[src/rtl/obstacle_scheduler_if.sv]
// Signal bundle between the obstacle scheduler, the game controller, the LFSR and the obstacle datapath.
interface obstacle_scheduler_if;
  logic       game_active;
  logic       frame_tick;
  logic [7:0] lfsr_data;
  logic       lfsr_enable;
  logic       spawn_valid;
  logic       spawn_ready;
  logic [1:0] spawn_type;
  logic [1:0] level;

  modport master (
    input  game_active, frame_tick, lfsr_data, spawn_ready,
    output lfsr_enable, spawn_valid, spawn_type, level
  );

  modport slave (
    output game_active, frame_tick, lfsr_data, spawn_ready,
    input  lfsr_enable, spawn_valid, spawn_type, level
  );
endinterface

[src/rtl/obstacle_scheduler.sv]
// Schedules obstacle spawns with a random frame gap that shrinks as the difficulty level rises.
// Optional macro DINO_BIRD_SPAWN_EN allows bird obstacles (spawn_type 3).
module obstacle_scheduler #(
  parameter int MIN_GAP      = 24,
  parameter int LEVEL_SPAWNS = 8
) (
  input  logic clk,
  input  logic rst,
  obstacle_scheduler_if.master bus
);

  typedef enum logic [1:0] {IDLE, WAIT_GAP, DRAW, OFFER} state_t;

  localparam logic [7:0] MIN_GAP_8  = 8'(MIN_GAP);
  localparam logic [7:0] LAST_SPAWN = 8'(LEVEL_SPAWNS - 1);

  state_t     state;
  state_t     state_next;
  logic [7:0] gap_cnt;
  logic [7:0] next_gap;
  logic [7:0] spawn_cnt;
  logic [1:0] spawn_type_r;
  logic [1:0] level_r;
  logic [4:0] draw_offset;
  logic [7:0] draw_gap;
  logic [1:0] draw_type;
  logic       abort;

  assign abort       = (state != IDLE) && !bus.game_active;
  assign draw_offset = bus.lfsr_data[7:3] >> level_r;
  assign draw_gap    = MIN_GAP_8 + {3'b000, draw_offset};

`ifdef DINO_BIRD_SPAWN_EN
  assign draw_type = bus.lfsr_data[1:0];
`else
  assign draw_type = (bus.lfsr_data[1:0] == 2'd3) ? 2'd0 : bus.lfsr_data[1:0];
`endif

  always_comb begin
    state_next = state;
    unique case (state)
      IDLE:     if (bus.game_active) state_next = WAIT_GAP;
      WAIT_GAP: begin
        if (!bus.game_active)
          state_next = IDLE;
        // Leave as the counter reaches zero so DRAW follows the final tick directly
        else if ((gap_cnt == 8'd0) || (bus.frame_tick && (gap_cnt == 8'd1)))
          state_next = DRAW;
      end
      DRAW:     state_next = bus.game_active ? OFFER : IDLE;
      OFFER: begin
        if (!bus.game_active)
          state_next = IDLE;
        else if (bus.spawn_ready)
          state_next = WAIT_GAP;
      end
      default:  state_next = IDLE;
    endcase
  end

  always_ff @(posedge clk) begin
    if (rst) begin
      state        <= IDLE;
      gap_cnt      <= 8'd0;
      next_gap     <= MIN_GAP_8;
      spawn_cnt    <= 8'd0;
      spawn_type_r <= 2'd0;
      level_r      <= 2'd0;
    end else begin
      state <= state_next;
      if (abort) begin
        spawn_cnt <= 8'd0;
        level_r   <= 2'd0;
      end else begin
        unique case (state)
          IDLE:     if (bus.game_active) gap_cnt <= MIN_GAP_8;
          WAIT_GAP: if (bus.frame_tick && (gap_cnt != 8'd0)) gap_cnt <= gap_cnt - 8'd1;
          DRAW: begin
            spawn_type_r <= draw_type;
            next_gap     <= draw_gap;
          end
          OFFER: begin
            if (bus.spawn_ready) begin
              gap_cnt <= next_gap;
              if (spawn_cnt == LAST_SPAWN) begin
                spawn_cnt <= 8'd0;
                if (level_r != 2'd3) level_r <= level_r + 2'd1;
              end else begin
                spawn_cnt <= spawn_cnt + 8'd1;
              end
            end
          end
          default: ;
        endcase
      end
    end
  end

  assign bus.lfsr_enable = (state != IDLE);
  assign bus.spawn_valid = (state == OFFER);
  assign bus.spawn_type  = spawn_type_r;
  assign bus.level       = level_r;

endmodule

[src/flat_wrapper.sv]
// flat-port wrapper written by rule: the top's interface ports become plain ports
module obstacle_scheduler_flat 
#(
  parameter int MIN_GAP      = 24,
  parameter int LEVEL_SPAWNS = 8
)
  (clk, rst, bus_game_active, bus_frame_tick, bus_lfsr_data, bus_spawn_ready, bus_lfsr_enable, bus_spawn_valid, bus_spawn_type, bus_level);
  obstacle_scheduler_if bus_i ();
  input  logic clk;
  input  logic rst;
  input wire logic [$bits(bus_i.game_active)-1:0] bus_game_active;
  input wire logic [$bits(bus_i.frame_tick)-1:0] bus_frame_tick;
  input wire logic [$bits(bus_i.lfsr_data)-1:0] bus_lfsr_data;
  input wire logic [$bits(bus_i.spawn_ready)-1:0] bus_spawn_ready;
  output wire logic [$bits(bus_i.lfsr_enable)-1:0] bus_lfsr_enable;
  output wire logic [$bits(bus_i.spawn_valid)-1:0] bus_spawn_valid;
  output wire logic [$bits(bus_i.spawn_type)-1:0] bus_spawn_type;
  output wire logic [$bits(bus_i.level)-1:0] bus_level;
  assign bus_i.game_active = bus_game_active;
  assign bus_i.frame_tick = bus_frame_tick;
  assign bus_i.lfsr_data = bus_lfsr_data;
  assign bus_i.spawn_ready = bus_spawn_ready;
  assign bus_lfsr_enable = bus_i.lfsr_enable;
  assign bus_spawn_valid = bus_i.spawn_valid;
  assign bus_spawn_type = bus_i.spawn_type;
  assign bus_level = bus_i.level;
  obstacle_scheduler #(.MIN_GAP(MIN_GAP), .LEVEL_SPAWNS(LEVEL_SPAWNS)) u_core (.clk(clk), .rst(rst), .bus(bus_i));
endmodule
[config.mk]
export PLATFORM = ihp-sg13g2
export DESIGN_NAME = obstacle_scheduler_flat
export DESIGN_NICKNAME = d
export VERILOG_FILES = /design/src/rtl/obstacle_scheduler_if.sv /design/src/rtl/obstacle_scheduler.sv /design/src/flat_wrapper.sv
export SDC_FILE = /design/constraint.sdc
export NUM_CORES = 1
export LEC_CHECK = 0
export BUFFER_PORTS_ARGS = -buffer_cell sg13g2_buf_4
export CAP_MARGIN = 15
export CELL_PAD_IN_SITES_DETAIL_PLACEMENT = 1
export CELL_PAD_IN_SITES_GLOBAL_PLACEMENT = 1
export CORE_UTILIZATION = 40
export DETAILED_ROUTE_END_ITERATION = 8
export GPL_ROUTABILITY_DRIVEN = 1
export PLACE_DENSITY_LB_ADDON = 0.1
export SLEW_MARGIN = 10
export SYNTH_ARGS = -nofsm -noshare
export SYNTH_HDL_FRONTEND = slang
export SYNTH_SLANG_ARGS = --single-unit
[constraint.sdc]
create_clock -name clk -period 1 [get_ports clk]
set_input_delay 0.15 -clock clk [delete_from_list [all_inputs] [get_ports clk]]
set_output_delay 0.15 -clock clk [all_outputs]
set_load 0.05 [all_outputs]
---- Yosys cells after proc, flatten, opt, wreduce, memory -nomap -nowiden ----
Index checks and enable logic that the tools add are counted.
cells by class
  add/sub/neg operators ................... 4
  equal/unequal tests ..................... 12
  shift operators ......................... 1
  multiplexer cells ....................... 13
  bitwise operators ....................... 1
  reduce and logical (&&, ||, !) cells .... 16
operators with widths
  kind                                                                      count
  8-bit two-way mux                                                         4
  8-bit one-hot mux with 3 select lines                                     1
  2-bit two-way mux                                                         7
  8-bit by 1-bit adder with 8-bit output (second input constant)            1
  8-bit by 1-bit == test with 1-bit output (second input constant)          1
  8-bit by 3-bit == test with 1-bit output (second input constant)          1
  8-bit zero test                                                           1
  2-bit one-hot mux with 4 select lines                                     1
  8-bit nonzero test                                                        1
  8-bit by 1-bit subtractor with 8-bit output (second input constant)       1
  5-bit by 5-bit adder with 6-bit output (first input constant)             1
  2-bit == test (second input constant)                                     3
  2-bit inequality test (second input constant)                             3
  5-bit AND reduction                                                       1
  5-bit by 2-bit right shift with 5-bit output                              1
  2-bit AND reduction                                                       2
  4-bit AND reduction                                                       1
  1-bit logical AND                                                         3
  3-bit by 2-bit inequality test with 1-bit output (second input constant)  1
  3-bit inequality test (second input constant)                             1
  3-bit AND reduction                                                       1
  3-bit nonzero test                                                        1
  2-bit by 1-bit adder with 2-bit output (second input constant)            1
  2-bit by 1-bit == test with 1-bit output (second input constant)          1
  other kinds (7)                                                           7
storage, ports and cells
  register bits after elaboration ......... 30
  input port bits ......................... 13
  output and inout port bits .............. 6

---- Depth between registers and ports, before layout ----
Gate-level depths: netlist of run 1.
  depth after elaboration ................. 6
  depth in mapped cells ................... 6
  mapped depth without buffers ............ 4

---- Worst setup path after synthesis of run 1 ----
No wires, ideal clock.
  path kind ............................... reg2reg
  start ................................... register u_core.gap_cnt[0]
  end ..................................... register u_core.gap_cnt[0]
  library setup time ...................... 0.133 ns
  arrival time ............................ 0.901 ns
  required time ........................... 0.867 ns
  path slack .............................. -0.034 ns
  cell stages (with the launch flop) ...... 5
  buffers on the path ..................... 0
  cells stage by stage .................... dfrbpq_1 nor4_2 nand4_1 nand4_1 a221oi_1
on the way
  longest elaborated chain between the ends .. 4
ends and longest elaborated chain
  item                                                                                                 RTL line                  text
  start: declaration                                                                                   obstacle_scheduler.sv:19  logic [7:0] gap_cnt;
  start signal: assignment                                                                             obstacle_scheduler.sv:77  WAIT_GAP: if (bus.frame_tick && (gap_cnt != 8'd0)) gap_cnt <= gap_cnt - 8'd1;
  start signal: assignment                                                                             obstacle_scheduler.sv:84  gap_cnt <= next_gap;
  parallel branches: the longest is 4 deep, another holds 8-bit by 1-bit subtractor with 8-bit output  n/a
Parallel ways; which one is timed is not known. The select of a mux whose other input is x is not followed.
A chain may end at the register's enable or synchronous reset.

---- Worst setup path after layout of run 1 ----
  start ................................... register u_core.state[0]
  end ..................................... register u_core.gap_cnt[0]
on the way
  longest elaborated chain between the ends .. 4
ends and longest elaborated chain
  item                                                                         RTL line                  text
  start: declaration                                                           obstacle_scheduler.sv:17  state_t state;
  start signal: assignment                                                     obstacle_scheduler.sv:70  state <= state_next;
  parallel branches: the longest is 4 deep, another holds 5-bit AND reduction  n/a
Parallel ways; which one is timed is not known.

==> metrics, run 1 <==
clock input transition at the sequential cells of the worst setup and hold paths ~0.050 ns; post-layout instance count excluding filler cells approximately 280; # nets final a little under 300; synthesized cell area between 2000 and 3000 µm²; Tap Cells 0; slowest cell on the critical path sg13g2_dfrbpq_2; amount of wire on Metal3 after detailed routing 2380 µm; yosys warns 1; Critical Path AT 1.11 ns; overflow left after global routing 0; top-level I/O count 19; pin count of the biggest net entering global routing 9; maximum count of clock buffers along a single path 2; total routed wire length on the Metal2 layer ~3600 µm; die area between 10000 and 15000 µm²; IO Port Bufs 17; layout overhead on the synthesized area 39.2%; share of cells above drive strength 1 24.9%; first-pass GRT wire length about 9500 µm; vias in the first global route approximately 1600; Fmax achieved about 950 MHz; cells after synthesis about 190; CP Cell Sequence buf_8 -> and4_1 -> a21o_2 -> nand4_1 -> a221oi_1; sum of buffers and inverters on the critical path 1; Layout Skew around 0.0063 ns; routed vias between 1500 and 2000; sort of element at the start of the critical path flop; Final Critical Period roughly 1.1 ns; kind of critical path reg -> reg; ratio of total power to cell area roughly 570 nW/µm²; violations in the final reports negative setup slack; endpoint class of the critical path flop; maximum level of the CTS H-tree 2; area of the multi-input gates ~1600 µm²; ANT cells 0; total clock sinks 28; max-cap check violation count 0; highest ir drop seen on vdd around 5.4 mV; filler cell count in the final layout ~500; TritonCTS clock tree built; mean post-synth cell area approximately 15 µm²; Slew @ Worst Pin 0.201 ns; number of endpoints failing setup at the final stage 9; Num CTS Buffers 5; family with the most delay on the worst path simple AND/OR/NAND/NOR gates; total count of max-transition violations in the final report 0; hold crit path type in -> reg; count of cell types in the netlist 30; cell chosen for the clock root sg13g2_buf_4; initial core utilization between 40% and 50%; post-detailed-route via-to-cell ratio about 5.8; leakage dissipation between 150 and 200 nW; pins over their fanout limit 0; FF+latch area roughly 1400 µm²; maximum fanout along the worst path 4; Final ANT Viol Nets 0; routability congestion estimate from global placement around 0.52; final WL roughly 6300 µm; period utilisation layout 106%; Final HPWL DP 4650 µm; die width 121 µm; average wire per standard cell 22.5 µm; number of instances in the placed design between 200 and 300; Core Area roughly 7100 µm²; final critical-path setup slack -0.0557 ns; worst stage delay on the critical path 0.22 ns; number of remaining DRC errors 0; Die Ht 121 µm; setup repair after global routing missed its margin yes; First-pass DRT Iterations 4; number of antenna violations at the first check in global routing 0; Overall Power 2.33 mW; outcome finished with violations; number of hold violations in the final report 0; GRT Total Usage 5.81%; Crit path required time ~1.1 ns; cell row count 22; synthesis-stage register bit count 28; Initial DRC Count 76; Slew HR 92.0%; Metal4 wirelength from detailed routing ~290 µm; later-pin clock latency in the skew report 0.20 ns; sequential fraction of the synthesis area between 40% and 50%
## state kept, by name, summed over array words and instances (netlist names)
| register | cells |
|---|---|
| u_core.bus.spawn_type | 2 |
| u_core.bus.level | 2 |
| u_core.next_gap | 6 |
| u_core.gap_cnt | 8 |
| u_core.spawn_cnt | 8 |
| u_core.state | 2 |
## final cells by class
cell class	count	share of cell area (%)
Timing Repair Buffer	64	19.3
Multi-Input combinational cell	139	38.1
Sequential cell	28	33.6
Tie cell	28	4.94
Inverter	14	1.85
Clock buffer	8	2.30
## placed cells by master, fill, tap and decap left out, types with 2 or more instances in the layout
cell,n
sg13g2_a21oi_1,12
sg13g2_a21oi_2,3
sg13g2_a221oi_1,7
sg13g2_a22oi_1,2
sg13g2_and3_1,3
sg13g2_buf_1,29
sg13g2_buf_2,11
sg13g2_buf_4,22
sg13g2_buf_8,9
sg13g2_dfrbpq_1,24
sg13g2_dfrbpq_2,4
sg13g2_inv_1,14
sg13g2_mux2_1,3
sg13g2_nand2_1,11
sg13g2_nand2b_1,4
sg13g2_nand3_1,6
sg13g2_nand3b_1,2
sg13g2_nand4_1,6
sg13g2_nor2_1,23
sg13g2_nor2b_1,6
sg13g2_nor2b_2,3
sg13g2_nor3_1,4
sg13g2_nor3_2,7
sg13g2_nor4_2,5
sg13g2_o21ai_1,9
sg13g2_or4_1,2
sg13g2_tiehi,28
sg13g2_xnor2_1,6
sg13g2_xor2_1,3
## power by group
group	internal (mW)	total (mW)	switching (mW)
registers	1.53	1.54	0.0110
clock network	0.219	0.470	0.251
logic	0.158	0.320	0.161
total	1.90	2.33	0.423
## through the flow
stage / util [%] / TNS, ns / worst slack, ns / hold slack [ns] / area (µm²)
detailed placement: 50.7 / -0.272 / -0.0922 / 0.299 / 3600
floorplan: - / 0 / 0.00597 / 0.209 / 3150
CTS: 53.7 / -0.0114 / -0.00660 / 0.0872 / 3820
global route: 57.8 / -1.45 / -0.104 / 0.0755 / 4110
finish: 57.8 / -0.287 / -0.0557 / 0.0929 / 4110
global placement: 50.7 / -0.0146 / -0.00592 / 0.294 / 3600
## cells in the mapped netlist
cell type	n	share of area [%]
sg13g2_a21o_1	2	0.86
sg13g2_a21oi_1	15	4.6
sg13g2_a221oi_1	7	3.4
sg13g2_a22oi_1	2	0.74
sg13g2_and2_1	2	0.61
sg13g2_and3_1	3	1.3
sg13g2_and4_1	2	0.98
sg13g2_buf_1	9	2.2
sg13g2_dfrbpq_1	28	46
sg13g2_inv_1	14	2.6
sg13g2_mux2_1	3	1.8
sg13g2_mux4_1	1	1.3
sg13g2_nand2_1	11	2.7
sg13g2_nand2b_1	5	1.5
sg13g2_nand3_1	6	1.8
sg13g2_nand3b_1	2	0.86
sg13g2_nand4_1	6	2.2
sg13g2_nor2_1	23	5.7
sg13g2_nor2b_1	9	2.8
sg13g2_nor3_1	11	3.4
sg13g2_nor4_1	5	1.8
sg13g2_nor4_2	1	0.74
sg13g2_o21ai_1	9	2.8
sg13g2_or2_1	1	0.31
sg13g2_or2_2	1	0.37
sg13g2_or3_1	1	0.43
sg13g2_or4_1	2	0.98
sg13g2_tiehi	1	0.25
sg13g2_xnor2_1	6	3.0
sg13g2_xor2_1	3	1.5
## what timing repair did
item / in CTS / in global routing
gates resized for setup: 17 / 35
hold buffers: 0 / 0
setup buffers: 4 / 9
endpoints found under the setup margin: 14 / 24
pin swaps: 2 / 21
## final timing paths
path                                                              end                             startpoint  depth (start not counted)  slack [ns]
worst max register to register         u_core.gap_cnt[0]$_SDFFE_PP0P_           u_core.state[0]$_SDFFE_PP0P_                          5       -0.06
worst min-delay path                   u_core.gap_cnt[6]$_SDFFE_PP0P_                                    rst                          2        0.09
worst min register to register  u_core.bus.spawn_type[0]$_SDFFE_PP0P_  u_core.bus.spawn_type[0]$_SDFFE_PP0P_                          2        0.31
worst max-delay path                   u_core.gap_cnt[0]$_SDFFE_PP0P_           u_core.state[0]$_SDFFE_PP0P_                          5       -0.06
## metal layers
metal   global-route usage, %  vias up  share of wire (%)
Metal4                  0.131        0                4.6
Metal3                   8.19       55                 38
Metal5                      0        -                  0
Metal1                      -      847                  -
Metal2                   15.8      716                 58
## kinds of logic (layout without fill, tap and decap cells)
group                     after synthesis  count (layout)  share of synthesized area [%]
and+or+nand+nor                        91              91                           28.5
other                                   1              28                          0.246
DFF                                    28              28                           46.5
buffers and inverters                  23              86                           4.79
xor gates and xnor gates                9               9                           4.43
muxes                                   4               4                           3.13
AOI/OAI and AO/OA                      35              35                           12.4
Note: power is estimated with default switching activity, not from simulation.
==> run 2: changes to the inputs <==
--- a/config.mk
+++ b/config.mk
@@ -10,10 +10,10 @@
 export CELL_PAD_IN_SITES_DETAIL_PLACEMENT = 1
 export CELL_PAD_IN_SITES_GLOBAL_PLACEMENT = 1
 export CORE_UTILIZATION = 40
+export CTS_BUF_LIST = sg13g2_buf_4 sg13g2_buf_8
 export DETAILED_ROUTE_END_ITERATION = 8
 export GPL_ROUTABILITY_DRIVEN = 1
 export PLACE_DENSITY_LB_ADDON = 0.1
-export SLEW_MARGIN = 10
 export SYNTH_ARGS = -nofsm -noshare
 export SYNTH_HDL_FRONTEND = slang
 export SYNTH_SLANG_ARGS = --single-unit
==> constraint.sdc (replaced) <==
create_clock -name clk -period 1.3 [get_ports clk]
set_input_delay 0.195 -clock clk [delete_from_list [all_inputs] [get_ports clk]]
set_output_delay 0.195 -clock clk [all_outputs]
set_load 0.05 [all_outputs]
==> run 2 against run 1 <==
The run now ends clean. Critical path depth is the same. Flip-flop and latch count is the same. Clock skew shrank 0.0024 ns. Critical endpoint is now u_core.gap_cnt[6]$_SDFFE_PP0P_. Largest power group unchanged.
==> metrics, run 2 (same netlist as run 1, synthesis figures left out) <==
outcome complete, no violations; sort of element at the start of the critical path flop; worst stage delay on the critical path 0.30 ns (+0.08 ns); max-cap check violation count 0 (unchanged); overflow left after global routing 0 (unchanged); IO Port Bufs 17 (unchanged); GRT Total Usage 5.71% (-0.10 points); number of antenna violations at the first check in global routing 0 (unchanged); cell row count 22 (unchanged); post-placement cell area 3450 µm² (-4.2%); Initial DRC Count 76 (unchanged); hold crit path type in -> reg; Layout Skew 0.00395 ns (-0.00235 ns); vias in the first global route 1569 (-2.1%); Final Critical Period 1.19 ns (+0.132 ns); Critical Path AT 1.26 ns (+0.15 ns); setup repair after global routing missed its margin no; # nets final 262 (-11%); final WL 5550 µm (-12%); most frequent cells in the layout 28 x sg13g2_tiehi, 27 x sg13g2_dfrbpq_1, 23 x sg13g2_nor2_1; GR peak layer Metal2; post-placement setup slack 0.131 ns (+0.223 ns); Slew @ Worst Pin 0.342 ns (+0.141 ns); final-layout worst hold slack 0.146 ns (+0.0532 ns); Num CTS Buffers 5 (unchanged); Overall Power 1.68 mW (-28%); slowest cell on the critical path sg13g2_nor4_2; CTS hold repair buffers 0 (unchanged); filler cell count in the final layout 517 (+5.3%); utilization after layout 49.8% (-8.1 points); die area 14600 µm² (unchanged); leakage dissipation 211 nW (+16%); final critical-path setup slack 0.112 ns (+0.168 ns); maximum fanout along the worst path 7 (+3); clock input transition at the sequential cells of the worst setup and hold paths 0.05 ns (about the same); ratio of total power to cell area 476 nW/µm² (-16%); post-detailed-route via-to-cell ratio 5.96 (+3.4%); routability congestion estimate from global placement 0.534 (+2.2%); share of cells above drive strength 1 11.7% (-13 points); final instance area 3540 µm² (-14%); initial core utilization 41.5% (unchanged); average wire per standard cell 22.5 µm (-0.20%); maximum count of clock buffers along a single path 2 (unchanged); die width 121 µm (unchanged); total count of max-transition violations in the final report 0 (unchanged); cell chosen for the clock root sg13g2_buf_4; period utilisation layout 91.4% (-14 points); pins over their fanout limit 0 (unchanged); most common cell after layout, fill and taps aside sg13g2_tiehi; largest registers ranked by flip-flop count u_core.gap_cnt x8, u_core.spawn_cnt x8, u_core.next_gap x6; Critical Path Source u_core.gap_cnt[1]$_SDFFE_PP0P_; Tap Cells 0 (unchanged); First-pass DRT Iterations 4 (unchanged); top-level I/O count 19 (unchanged); Metal4 track demand over resource 0% (-0.13 points); summed negative setup slack over all endpoints 0 ns (+0.287 ns); origin of the critical flop-to-flop path u_core.gap_cnt[1]$_SDFFE_PP0P_; CP Cell Sequence nor4_2 -> buf_1 -> and3_1 -> nand4_1 -> a21oi_1; Final ANT Viol Nets 0 (unchanged); Fmax achieved 842 MHz (-11%); number of endpoints failing setup at the final stage 0 (-9); post-CTS setup buffer count 0 (-4); total clock sinks 28 (unchanged); number of hold violations in the final report 0 (unchanged); later-pin clock latency in the skew report 0.20 ns (about the same); pin count of the biggest net entering global routing 9 (unchanged); kind of critical path reg -> reg; Core Area 7110 µm² (unchanged); number of remaining DRC errors 0 (unchanged); Metal2 track demand over resource in global routing 15.2% (-0.59 points); Crit path required time 1.38 ns (+0.32 ns); number of instances in the placed design 242 (-7.3%); routed vias 1471 (-9.1%); ANT cells 0 (unchanged); layout overhead on the synthesized area 19.8%; critical hold path startpoint rst; Die Ht 121 µm (unchanged); post-layout instance count excluding filler cells 247 (-12%); highest ir drop seen on vdd 2.95 mV (-45%); TritonCTS clock tree built; maximum level of the CTS H-tree 2 (unchanged); Final HPWL DP 4500 µm (-3.1%); first-pass GRT wire length 9320 µm (-2.1%); endpoint class of the critical path flop; Slew HR 86.3% (-5.6 points); global-route Metal3 utilization 8.39% (+0.20 points)
-- run 2: repair_timing --
action                     4_1_cts  5_1_grt
setup endpoints to repair        1        2
cloned                           0        0
gates resized for setup          1        3
-- run 2: where the power goes --
part	internal [mW]	total, mW	switching [mW]
clock network	0.143	0.324	0.181
registers	1.17	1.19	0.0134
logic	0.0730	0.173	0.0996
-- run 2: path summary, 6_finish.rpt --
check	endpoint	slack, ns	cells past startpoint
worst min-delay path	u_core.next_gap[0]$_SDFFE_PP0P_	0.15	2
worst max register to register	u_core.gap_cnt[6]$_SDFFE_PP0P_	0.11	5
worst max-delay path	u_core.gap_cnt[6]$_SDFFE_PP0P_	0.11	5
worst min register to register	u_core.gap_cnt[7]$_SDFFE_PP0P_	0.31	1
-- run 2: final cells by class --
class                   instances  area, µm²  area share [%]
multi-input cells             139       1440            40.8
tie cells                      28        203            5.75
clock buffers                   5       72.6            2.05
repair buffers                 33        368            10.4
inverters                      14       76.2            2.15
flip-flops and latches         28       1370            38.8
-- run 2: metal layers --
metal,vias up,routed length [µm]
Metal4,0,105
Metal2,667,3140
Metal5,-,0
Metal1,781,-
Metal3,23,2300
-- run 2: critical path, delay by kind of cell, from the launching register on --
kind / cells / cell delay (ns)
AO/OA/AOI/OAI: 1 / 0.09
buffers and inverters: 1 / 0.15
flip-flops: 1 / 0.25
AND/OR/NAND/NOR: 3 / 0.57
